$ cat config.mk
export PLATFORM = asap7
export DESIGN_NAME = uart_transmitter
export DESIGN_NICKNAME = d
export VERILOG_FILES = /design/src/rtl/uart_transmitter.sv
export SDC_FILE = /design/constraint.sdc
export NUM_CORES = 1
export LEC_CHECK = 0
export BUFFER_PORTS_ARGS = -buffer_cell BUFx2_ASAP7_75t_R
export CORE_UTILIZATION = 35
export CORNER = BC
export CTS_CLUSTER_SIZE = 8
export DETAILED_ROUTE_END_ITERATION = 10
export PLACE_DENSITY = 0.61
export SLEW_MARGIN = 30
export SYNTH_ARGS = -nofsm -noshare
export SYNTH_HDL_FRONTEND = slang
export SYNTH_SLANG_ARGS = --single-unit
$ cat constraint.sdc
# times in ps, capacitances in fF
create_clock -name clk -period 230 [get_ports clk]
set_input_delay 34.5 -clock clk [delete_from_list [all_inputs] [get_ports clk]]
set_output_delay 34.5 -clock clk [all_outputs]
set_load 0.5 [all_outputs]
$ cat src/rtl/uart_transmitter.sv
// 8N1 UART transmitter: one byte per valid/ready handshake, LSB first, idle-high line.
// Supports back-to-back frames by accepting the next byte in the final stop-bit cycle.
module uart_transmitter #(
    parameter int clk_per_bit = 217
) (
    input  logic       clk,
    input  logic       rst,
    input  logic [7:0] d_in,
    input  logic       tx_valid,
    output logic       tx_ready,
    output logic       tx,
    output logic       tx_busy,
    output logic       tx_done
);

    typedef enum logic [1:0] {
        IDLE,
        START_BIT,
        DATA_BITS,
        STOP_BIT
    } state_t;

    localparam logic [15:0] CNT_LAST = 16'(clk_per_bit - 1);
    localparam logic [15:0] CNT_DONE = 16'(clk_per_bit - 2);

    state_t      state_q;
    logic [15:0] cnt_q;
    logic [15:0] cnt_d;
    logic [2:0]  bit_idx_q;
    logic [7:0]  shift_q;
    logic        tx_q;
    logic        busy_q;
    logic        done_q;
    logic        bit_end;
    logic        accept;

    assign bit_end  = (cnt_q == CNT_LAST);
    assign cnt_d    = bit_end ? 16'd0 : cnt_q + 16'd1;
    assign tx_ready = (state_q == IDLE) || ((state_q == STOP_BIT) && bit_end);
    assign accept   = tx_valid && tx_ready;

    assign tx      = tx_q;
    assign tx_busy = busy_q;
    assign tx_done = done_q;

    always_ff @(posedge clk or negedge rst) begin
        if (!rst) begin
            state_q   <= IDLE;
            cnt_q     <= 16'd0;
            bit_idx_q <= 3'd0;
            shift_q   <= 8'd0;
            tx_q      <= 1'b1;
            busy_q    <= 1'b0;
            done_q    <= 1'b0;
        end else begin
            done_q <= 1'b0;
            case (state_q)
                IDLE: begin
                    cnt_q <= 16'd0;
                    if (accept) begin
                        shift_q <= d_in;
                        state_q <= START_BIT;
                        tx_q    <= 1'b0;
                        busy_q  <= 1'b1;
                    end
                end
                START_BIT: begin
                    cnt_q <= cnt_d;
                    if (bit_end) begin
                        state_q   <= DATA_BITS;
                        bit_idx_q <= 3'd0;
                        tx_q      <= shift_q[0];
                    end
                end
                DATA_BITS: begin
                    cnt_q <= cnt_d;
                    if (bit_end) begin
                        shift_q <= {1'b0, shift_q[7:1]};
                        if (bit_idx_q == 3'd7) begin
                            state_q <= STOP_BIT;
                            tx_q    <= 1'b1;
                        end else begin
                            bit_idx_q <= bit_idx_q + 3'd1;
                            tx_q      <= shift_q[1];
                        end
                    end
                end
                STOP_BIT: begin
                    cnt_q <= cnt_d;
                    // Registered pulse lands exactly on the last stop-bit cycle.
                    if (cnt_q == CNT_DONE) begin
                        done_q <= 1'b1;
                    end
                    if (bit_end) begin
                        if (accept) begin
                            shift_q <= d_in;
                            state_q <= START_BIT;
                            tx_q    <= 1'b0;
                        end else begin
                            state_q <= IDLE;
                            tx_q    <= 1'b1;
                            busy_q  <= 1'b0;
                        end
                    end
                end
                default: begin
                    state_q <= IDLE;
                    cnt_q   <= 16'd0;
                    tx_q    <= 1'b1;
                    busy_q  <= 1'b0;
                end
            endcase
        end
    end

endmodule

* After elaboration in Yosys (flattened, before gate mapping)
Cells that the tools add are included.
** Storage, ports and cells
- Input bits :: 11
- Logic and storage cells :: 65
- Register bits after elaboration :: 32
** Operators by class
- Reduce and logical (&&, ||, !) cells :: 13
- Mux-type cells :: 30
- Eq/ne operators :: 13
- Add/sub/neg operators :: 2
** Operator list (count)
- 16-bit by 8-bit equality test with 1-bit output (second input constant) :: 2
- 16-bit case mux with 2 select lines :: 1
- 8-bit two-way mux :: 3
- 8-bit case mux with 3 select lines :: 1
- 16-bit by 1-bit adder with 16-bit output (second input constant) :: 1
- 16-bit two-way mux :: 1
- 2-bit != test (second input constant) :: 7
- 1-bit two-way mux :: 12
- 4-bit AND reduction :: 3
- 2-bit two-way mux :: 5
- 3-bit two-way mux :: 3
- 2-bit case mux with 4 select lines :: 1
- 3-bit case mux with 2 select lines :: 1
- 5-bit AND reduction :: 1
- 2-bit equality test (second input constant) :: 2
- 1-bit case mux with 4 select lines :: 1
- 2-bit nonzero test :: 2
- 3-bit by 1-bit adder with 3-bit output (second input constant) :: 1
- 3-bit equality test (second input constant) :: 1
- 3-bit AND reduction :: 1
- 3-bit nonzero test :: 1
- 3-bit OR reduction :: 1
- 2-bit by 1-bit equality test with 1-bit output (second input constant) :: 1
- 1-bit logical AND :: 2
- other kinds (3) :: 3

* Logic depth before layout (Yosys ltp)
Gate-level depths: netlist (run 1).
- Depth after elaboration :: 7
- Depth in mapped cells :: 6
- Gate-level depth less buffers :: 5

* Worst setup path before layout (run 1)
Ideal clock, no wire load.
- Path kind :: reg2reg
- Start point :: register cnt_q[0]
- End point :: register cnt_q[15]
- Required time :: 215.4 ps
- Path buffers :: 0
- Stages on the path, launching flop included :: 6
- Setup slack :: -8.0 ps
- Arrival :: 223.5 ps
- Path through :: DFFASRHQNx1 > OR5x2 > OR5x2 > OR5x1 > XOR2x2 > AND2x4
** On the way
- Word-level cells in the longest chain between the ends :: 3
- Elaborated cells on any way between the ends :: 4
** RTL lines
- start, declared :: RTL line 27 : logic [15:0] cnt_q;
- start signal, assigned :: RTL line 68 : cnt_q <= cnt_d;
- start signal, assigned :: RTL line 76 : cnt_q <= cnt_d;
- start signal, assigned :: RTL line 89 : cnt_q <= cnt_d;
- 16-bit by 1-bit adder with 16-bit output / 16-bit by 8-bit equality test with 1-bit output (equally long branches) :: RTL line 38, 37
- 16-bit two-way mux * :: RTL line 38 : assign cnt_d = bit_end ? 16'd0 : cnt_q + 16'd1;
- 16-bit case mux with 2 select lines * :: RTL line 57 : case (state_q)
Every way passes the cells marked *; elsewhere a longest branch is shown, timed or not.
A chain may end at the register's enable or synchronous reset.

* Worst setup path in the final report (run 1)
- Start point :: register cnt_q[14]
- End point :: output tx_ready
** On the way
- Word-level cells in the longest chain between the ends :: 3
** RTL lines
- 16-bit by 8-bit equality test with 1-bit output :: RTL line 37 : assign bit_end = (cnt_q == CNT_LAST);
- 1-bit logical AND :: RTL line 39 : assign tx_ready = (state_q == IDLE) || ((state_q == STOP_BIT) && bit_end);
- 1-bit logical OR :: RTL line 39
- end, declared :: RTL line 10 : output logic tx_ready,
No other way between the ends.

==> impl_metrics.ini, run 1 <==
[synth]
syn_inst = 180
synth_top_area_share_pct = 46.98
syn_avg_cell_area_um2 = 0.1435
synthArstFlopShare_pct = 100.0
synth_ff_type = DFFASRHQNx1
yosysMostFrequentCell = DFFASRHQNx1
seq_area_frac_synth_pct = 46.98
synth_area_leaders = DFFASRHQNx1, AND3x1, AO21x1, NAND2x1, OA211x2
yosys-top-cells-count = DFFASRHQNx1, INVx1, AND3x1, AO21x1, NAND2x1
yosys_warnings = 1
netlist_area_um2 = 25.82
synthDistinctLibCells = 30
yosys.area.top_type = DFFASRHQNx1
ys_seq_elements = 32

[floorplan]
core_um2 = 71.41
die_y_um = 10.59
start_util_pct = 36.16
dieArea_um2 = 112.1
num_rows = 31
num_io_pins = 15
fp.dieW_um = 10.59

[route]
vias = 1933
postRouteAntennaNets = 0
wl_per_cell_um = 1.546
drc_errors = 0
first_iter_violations = 55
finalWirelength_um = 484
via_per_inst = 6.176
drtPass1Iterations = 3

[power_and_ir_drop]
pwr-share-clk_pct = 50.2
seqPwrFrac_pct = 43.7
p_sw_w = 0.00008678
comb_power_share_pct = 6.0
power.density_mw_per_mm2 = 8607
p_leak_nw = 19.02
p_sw_share_pct = 30.89
p_int_w = 0.0001942
ir_worst_vdd_mv = 2.452

[hold_path]
hold_class = in2reg
min_to = shift_q[7]$_DFFE_PN0P_
hold_start = d_in[7]
min_path_cells = 2

[cells_and_area]
final_nets = 261
antennaDiodeCount = 0
syn_to_final_growth_pct = 26.43
layoutNonFillerInstCount = 313
fin_area_um2 = 32.64
drive_gt1_share_pct = 33.86
post-route-util_pct = 45.71

[placed_design]
dp_slack_ps = 3.848
dp.cells = 295
port-buffer-count = 14
place_area_um2 = 30.81
post-dp-hpwl_um = 334
gp_congestion = 0.5167

[setup_path]
start_kind = register
required_ps = 196
r2r_cells = 5
crit_fanout = 2
worstReg2RegStart = cnt_q[2]$_DFF_PN0_
endpoint_kind = output pin
worstSetupPathType = reg2out
r2r_slack_ps = 4
r2r-end = cnt_q[15]$_DFF_PN0_
arrival_ps = 196

[global_routing]
grt_pass1_wl_um = 799
grt_pass1_vias = 1779
grt_max_degree = 33
grt_overflow = 0
grt_usage_pct = 5.582

[timing]
hold_violations = 0
setup-violations-final = 1
fmaxAchievable_ghz = 4.341
tightest_slew_ps = 107.3
finalSetupTns_ps = -0.3469
slew_headroom_pct = 66.48
slew_violations = 0
min_period_over_period_pct = 100.2
setup_slack_ps = -0.3469
rsz0062_at_grt = true
fin_crit_ps = 230.3
skew_ps = 4.196

[clocking]
clock_latency_ps = 39
cts_buffers = 5
cts_hold_buf = 0
clockBufferDepth = 2
path_clk_slew_ps = 25
cts_tree = done
clock-sinks = 32
htreeDepth = 2
root_buffer = BUFx2

[outcome]
status = finished with violations
violations = negative setup slack

[run]
drv_cap = 0
[layout by cell type, fill, tap and decap left out, drive strengths merged]
| master | count |
|---|---|
| NAND2 | 14 |
| OA211 | 10 |
| AO32 | 1 |
| OR4 | 2 |
| AOI21 | 5 |
| NOR2 | 3 |
| XOR2 | 3 |
| OR3 | 6 |
| OA21 | 2 |
| INV | 23 |
| BUF | 46 |
| AND5 | 3 |
| AO21 | 19 |
| AOI22 | 2 |
| NAND3 | 1 |
| AND4 | 7 |
| AND3 | 21 |
| DFFASRHQN | 32 |
| OA31 | 1 |
| OAI21 | 4 |
| TIEHI | 32 |
| OR2 | 3 |
| OR5 | 3 |
| AO221 | 1 |
| AND2 | 7 |
[final cells by class]
cell class	instances	area, um^2
fill	410	38.77
tie	32	1.400
clock inverter	1	0.07290
inverter	22	0.9623
tap	62	1.808
timing repair buffer	39	3.222
sequential	32	12.13
clock buffer	7	0.6707
multi-input combinational	118	12.38
[per-layer routing]
metal | wire length (um) | up-vias | global-route usage (%) | part of all wire [%]
M7 | 0 | - | 0 | 0
M6 | 0 | 0 | 0 | 0
M5 | 17 | 0 | 2.076 | 3.5
M4 | 29 | 15 | 1.633 | 6.0
M3 | 234 | 94 | 10.54 | 48
M2 | 204 | 1081 | 13.09 | 42
M1 | - | 743 | - | -
[what timing repair did]
action	in CTS	in global routing
setup buffers	7	3
gates resized for setup	4	0
gates cloned	0	0
endpoints found under the setup margin	1	2
pin swaps	5	3
[power by group through the flow]
stage	clock network, W	logic (W)	registers, W
after floorplan	0	0.00000839	0.000127
after global placement	0	0.0000169	0.000127
after detailed placement	0	0.0000169	0.000127
final	0.000141	0.0000170	0.000123
after global routing	0.000150	0.0000182	0.000123
after CTS	0.000143	0.0000169	0.000123
[state kept, by name, indices dropped and copies added, names as in the netlist]
signal,cells
shift_q,8
tx_done,1
tx_busy,1
bit_idx_q,3
state_q,2
cnt_q,16
tx,1
[cells by family after synthesis]
family / share of synthesized area [%]
XOR/XNOR: 1.863
AO/OA/AOI/OAI: 18.80
other: 0.1694
AND/OR/NAND/NOR: 26.48
buffers and inverters: 5.703
flip-flops: 46.98
[critical path: stages (launching register included)]
cell and delay [ps]:
DFFASRHQNx1 47, AND4x1 26, AND5x2 28, AND4x1 25, AO21x2 19, BUFx3 12
[worst max path at each step]
stage	startpoint	end	slack, ps	cells past startpoint
after detailed placement	cnt_q[2]$_DFF_PN0_	cnt_q[15]$_DFF_PN0_	4	5
after global placement	cnt_q[2]$_DFF_PN0_	cnt_q[15]$_DFF_PN0_	5	5
after CTS	cnt_q[13]$_DFF_PN0_	tx_ready	0.2	5
final	cnt_q[14]$_DFF_PN0_	tx_ready	-0.3	5
after floorplan	cnt_q[0]$_DFF_PN0_	cnt_q[15]$_DFF_PN0_	-3	5
after global routing	cnt_q[14]$_DFF_PN0_	tx_ready	-5	5
[metrics by stage]
stage | power, W | hold slack, ps
2_1_floorplan | 0.0001354 | 8.708
3_3_place_gp | 0.0001439 | 43.62
3_5_place_dp | 0.0001439 | 43.76
4_1_cts | 0.0002824 | 10.11
5_1_grt | 0.0002909 | 8.647
6_report | 0.0002810 | 10.75
Note: power is estimated with default switching activity, not from simulation.
==> run 2, diff against run 1 <==
--- a/config.mk
+++ b/config.mk
@@ -6,11 +6,12 @@
 export NUM_CORES = 1
 export LEC_CHECK = 0
 export BUFFER_PORTS_ARGS = -buffer_cell BUFx2_ASAP7_75t_R
-export CORE_UTILIZATION = 35
+export CORE_UTILIZATION = 56
 export CORNER = BC
+export CTS_BUF_LIST = BUFx8_ASAP7_75t_R
 export CTS_CLUSTER_SIZE = 8
 export DETAILED_ROUTE_END_ITERATION = 10
-export PLACE_DENSITY = 0.61
+export PLACE_DENSITY = 0.86
 export SLEW_MARGIN = 30
 export SYNTH_ARGS = -nofsm -noshare
 export SYNTH_HDL_FRONTEND = slang
==> run 2 against run 1 <==
  * The run now ends clean
  * Sequential cell count stayed put
  * Total power is 18% higher
  * Register-to-register slack worse by 3 ps
  * Sequential power hardly changed
  * Design area is 1.2% lower
  * Non-clock buffer count is 4 lower
  * Sequential share of layout area is 0.44 points higher
  * Critical endpoint unchanged
  * Largest cell class unchanged
==> impl_metrics.ini, run 2 (synthesis results as in run 1) <==
[cells_and_area]
final_cell_mix = DFFASRHQNx1, TIEHIx1, INVx1, BUFx3, AND3x1
drive_gt1_share_pct = 31.58
syn_to_final_growth_pct = 24.96
largest_register_ffs = 16
largest-register = cnt_q
fillCellCount = 218
reg_top3 = cnt_q: 16 flops, shift_q: 8 flops, bit_idx_q: 3 flops
final_nets = 257
antennaDiodeCount = 0
post-route-util_pct = 73.77

[setup_path]
required_ps = 196
start_kind = register
crit_fanout = 5
worstReg2RegStart = cnt_q[9]$_DFF_PN0_
arrival_ps = 195
worstSetupStartpoint = cnt_q[6]$_DFF_PN0_
worstSetupPathType = reg2out
endpoint_kind = output pin

[floorplan]
die_y_um = 8.790
num_io_pins = 15
fp.dieW_um = 8.790
core_um2 = 43.74
start_util_pct = 59.03
dieArea_um2 = 77.26
num_rows = 24

[power_and_ir_drop]
p_sw_share_pct = 25.10
p_sw_w = 0.00008343
power.density_mw_per_mm2 = 10300
p_int_w = 0.0002489
comb_power_share_pct = 5.1
seqPwrFrac_pct = 37.4
p_leak_nw = 18.73
ir_worst_vdd_mv = 3.335
pwr-share-clk_pct = 57.5

[global_routing]
grt_pass1_wl_um = 767
grt_usage_pct = 7.757
grt_pass1_vias = 1693
grt_overflow = 0
grt_max_degree = 33

[clocking]
clock_latency_ps = 35
cts_tree = done
root_buffer = BUFx8
clockBufferDepth = 2
cts_buffers = 5
clock-sinks = 32
cts_hold_buf = 0
path_clk_slew_ps = 10
htreeDepth = 2

[route]
vias = 1902
m4WireLength_um = 57
postRouteAntennaNets = 0
finalWirelength_um = 460
drtPass1Iterations = 3
wl_per_cell_um = 1.559
route.m3.wl_um = 228
drc_errors = 0
first_iter_violations = 66
via_per_inst = 6.447
wl_m2_um = 161

[placed_design]
post-dp-hpwl_um = 336.3
port-buffer-count = 14
gp_congestion = 0.5011

[timing]
min_period_over_period_pct = 99.83
slew_violations = 0
skew_ps = 1.546
slew_headroom_pct = 67.94
setup-violations-final = 0
fin_crit_ps = 229.6
fmaxAchievable_ghz = 4.355
finalSetupTns_ps = 0
rsz0062_at_grt = true
tightest_slew_ps = 102.6
hold_violations = 0

[run]
drv_cap = 0

[outcome]
status = finished, final reports clean

[hold_path]
hold_class = in2async
## run 2: power by group through the flow
| stage | clock network, W | logic (W) | registers [W] |
|---|---|---|---|
| after detailed placement | 0 | 0.0000166 | 0.000127 |
| after floorplan | 0 | 0.00000839 | 0.000127 |
| final | 0.000191 | 0.0000170 | 0.000124 |
| after CTS | 0.000191 | 0.0000166 | 0.000124 |
| after global routing | 0.000198 | 0.0000181 | 0.000124 |
| after global placement | 0 | 0.0000166 | 0.000127 |
## run 2: layout make-up
class,instances,area [um^2],share of cell area (%)
tie,32,1.400,4.338
sequential,32,12.13,37.60
clock inverter,2,0.08748,0.2711
clock buffer,6,1.050,3.254
inverter,22,0.9623,2.982
tap,48,1.400,4.338
timing repair buffer,35,2.872,8.902
multi-input combinational,118,12.36,38.32
## run 2: worst paths after layout
kind | end | slack, ps | depth (start not counted)
max in group asynchronous | tx$_DFFE_PN1P_ | 168 | 1
worst min-delay path | cnt_q[13]$_DFF_PN0_ | 14 | 1
worst max-delay path | tx_ready | 0.4 | 5
worst max register to register | cnt_q[15]$_DFF_PN0_ | 2 | 6
worst min register to register | bit_idx_q[1]$_DFFE_PN0P_ | 43 | 1
min in group clk | shift_q[7]$_DFFE_PN0P_ | 14 | 2
## run 2: worst max-delay path, cell delays in order, from the launching register on
cell	delay [ps]
DFFASRHQNx1	52
INVx1	18
AND5x2	33
AND4x1	25
AO21x2	19
BUFx3	12
## run 2: stage by stage
| stage | worst slack (ps) | power (W) | hold WS [ps] | instance area, um^2 | std cells |
|---|---|---|---|---|---|
| after floorplan | -3.110 | 0.0001354 | 8.708 | 27.18 | 211 |
| after global placement | 9.365 | 0.0001436 | 43.09 | 30.31 | 280 |
| after detailed placement | 7.757 | 0.0001436 | 42.99 | 30.31 | 280 |
| after CTS | 1.343 | 0.0003322 | 14.81 | 31.99 | 292 |
| after global routing | -3.715 | 0.0003406 | 13.81 | 32.27 | 295 |
| final | 0.3968 | 0.0003323 | 14.14 | 32.27 | 295 |
## run 2: timing repair
| item | CTS | global route |
|---|---|---|
| cloned | 0 | 0 |
| pin swaps | 1 | 2 |
| setup buffers | 4 | 3 |
| setup endpoints to repair | 1 | 2 |
| resized for setup | 2 | 1 |
## run 2: routing by layer
metal / global-route usage [%] / part of all wire [%] / vias up
M1: - / - / 735
M2: 18.27 / 35 / 1008
M3: 14.47 / 50 / 143
M4: 2.949 / 12 / 16
M5: 2.413 / 2.8 / 0
M6: 0 / 0 / 0
M7: 0 / 0 / -
==> run 3, diff against run 2 <==
--- a/config.mk
+++ b/config.mk
@@ -6,12 +6,14 @@
 export NUM_CORES = 1
 export LEC_CHECK = 0
 export BUFFER_PORTS_ARGS = -buffer_cell BUFx2_ASAP7_75t_R
+export CORE_MARGIN = 1
 export CORE_UTILIZATION = 56
 export CORNER = BC
 export CTS_BUF_LIST = BUFx8_ASAP7_75t_R
 export CTS_CLUSTER_SIZE = 8
 export DETAILED_ROUTE_END_ITERATION = 10
 export PLACE_DENSITY = 0.86
+export SETUP_SLACK_MARGIN = 10.0
 export SLEW_MARGIN = 30
 export SYNTH_ARGS = -nofsm -noshare
 export SYNTH_HDL_FRONTEND = slang
==> run 3 against run 2 <==
  * Critical path depth stayed put
  * Combinational power barely moved
  * Routed wire length fell by 2.4%
  * Count of clock-buffer cells in the layout unchanged
  * Non-clock buffer count rose by 1
  * Design area rose by 0.27%
  * Global-route usage decreased by 0.067 points
  * Sequential cell count is the same
  * Die area unchanged
  * Register-to-register slack better by 4 ps
  * Clock skew up 0.21 ps
  * Cell count grew 0.34%
  * Critical path type unchanged
==> impl_metrics.ini, run 3 (synthesis results as in run 1) <==
[outcome]
status = finished, final reports clean

[clocking]
root_buffer = BUFx8
clockBufferDepth = 2
clock-sinks = 32
clock_latency_ps = 36
cts_hold_buf = 0
path_clk_slew_ps = 11
htreeDepth = 2
cts_tree = done
cts_buffers = 5

[timing]
slew_headroom_pct = 68.02
setup-violations-final = 0
setup_slack_ps = 3.255
hold_violations = 0
fin_crit_ps = 226.7
finalSetupTns_ps = 0
min_period_over_period_pct = 98.58
rsz0062_at_grt = true
slew_violations = 0
tightest_slew_ps = 102.3
fmaxAchievable_ghz = 4.410
skew_ps = 1.761

[route]
vias = 1913
drtPass1Iterations = 4
postRouteAntennaNets = 0
drc_errors = 0
wl_m2_um = 158
wl_per_cell_um = 1.517
finalWirelength_um = 449
m4WireLength_um = 54
via_per_inst = 6.463
first_iter_violations = 53
route.m3.wl_um = 221

[setup_path]
arrival_ps = 192
crit_fanout = 4
required_ps = 196
start_kind = register
cp_slowest_cell = DFFASRHQNx1
endpoint_kind = output pin
path_cells = INVx1 -> AND5x2 -> AND4x1 -> AO21x2 -> BUFx3
max_stage_delay_ps = 49
worstSetupPathType = reg2out

[power_and_ir_drop]
power.density_mw_per_mm2 = 10260
ir_worst_vdd_mv = 3.792
p_leak_nw = 18.99

[cells_and_area]
fillCellCount = 207
final_nets = 258
fin_area_um2 = 32.35
largest_register_ffs = 16
largest-register = cnt_q
layoutNonFillerInstCount = 296
antennaDiodeCount = 0
ff_latch_area_um2 = 12.13
multi_input_area_um2 = 12.36
drive_gt1_share_pct = 31.85
reg_top3 = cnt_q: 16 flops, shift_q: 8 flops, bit_idx_q: 3 flops
syn_to_final_growth_pct = 25.30
final_cell_mix = DFFASRHQNx1, TIEHIx1, INVx1, BUFx3, AND3x1
post-route-util_pct = 73.97

[placed_design]
port-buffer-count = 14
place_area_um2 = 30.22
post-dp-hpwl_um = 318.7
gp_congestion = 0.5039
dp_slack_ps = 5.634
dp.cells = 279

[floorplan]
dieArea_um2 = 77.26
start_util_pct = 59.03
num_io_pins = 15
num_rows = 24
die_y_um = 8.790
core_um2 = 43.74
fp.dieW_um = 8.790

[run]
drv_cap = 0

[global_routing]
grt_overflow = 0
grt_max_degree = 33
grt_pass1_vias = 1695
grt_usage_pct = 7.690
grt_pass1_wl_um = 762

[hold_path]
hold_class = in2reg
run 3: cell count changes in the layout (fill, tap and decap cells not counted):
cell   delta
BUFx3     +1
run 3: repair_timing:
item                       4_1_cts  5_1_grt
cloned                           0        0
pin swaps                        3        3
resized for setup                3        0
setup buffers                    4        5
setup endpoints to repair        2        2
run 3: worst paths after layout:
| check | from | depth (start not counted) | slack, ps | to |
|---|---|---|---|---|
| setup / recovery | cnt_q[6]$_DFF_PN0_ | 5 | 3 | tx_ready |
| hold / removal | d_in[7] | 2 | 14 | shift_q[7]$_DFFE_PN0P_ |
| setup reg to reg | cnt_q[9]$_DFF_PN0_ | 6 | 6 | cnt_q[15]$_DFF_PN0_ |
| hold reg to reg | bit_idx_q[1]$_DFFE_PN0P_ | 1 | 43 | bit_idx_q[1]$_DFFE_PN0P_ |
| max in group asynchronous | rst | 1 | 169 | tx$_DFFE_PN1P_ |
| min in group asynchronous | rst | 1 | 16 | cnt_q[9]$_DFF_PN0_ |
run 3: metrics by stage:
step                      hold slack [ps]  total power (W)
after floorplan                     8.708        0.0001354
after global placement              43.12        0.0001437
after detailed placement            43.21        0.0001436
after CTS                           13.64        0.0003335
after global routing                12.92        0.0003405
final                               13.62        0.0003320
run 3: power breakdown:
part           internal (W)  switching, W
registers          0.000124             0
clock network      0.000119     0.0000712
logic            0.00000505     0.0000119
run 3: final cells by class:
class | count | share of cell area (%)
well taps | 48 | 4.326
repair buffers | 36 | 9.148
tie cells | 32 | 4.326
clock buffers | 6 | 3.245
multi-input cells | 118 | 38.22
clock inverters | 2 | 0.2704
flip-flops and latches | 32 | 37.49
inverters | 22 | 2.974
run 3: routing by layer:
metal	track usage, %	vias to the layer above	share of wire (%)
M4	2.574	14	12
M2	17.62	1020	35
M1	-	737	-
M6	0	0	0
M7	0	-	0
M3	14.76	142	49
M5	2.750	0	3.3
run 3: critical path, delay by kind of cell, from the launching register on:
family / cells / cell delay (ps)
AO/OA/AOI/OAI: 1 / 20
flip-flops: 1 / 49
AND/OR/NAND/NOR: 2 / 58
buffers and inverters: 2 / 28
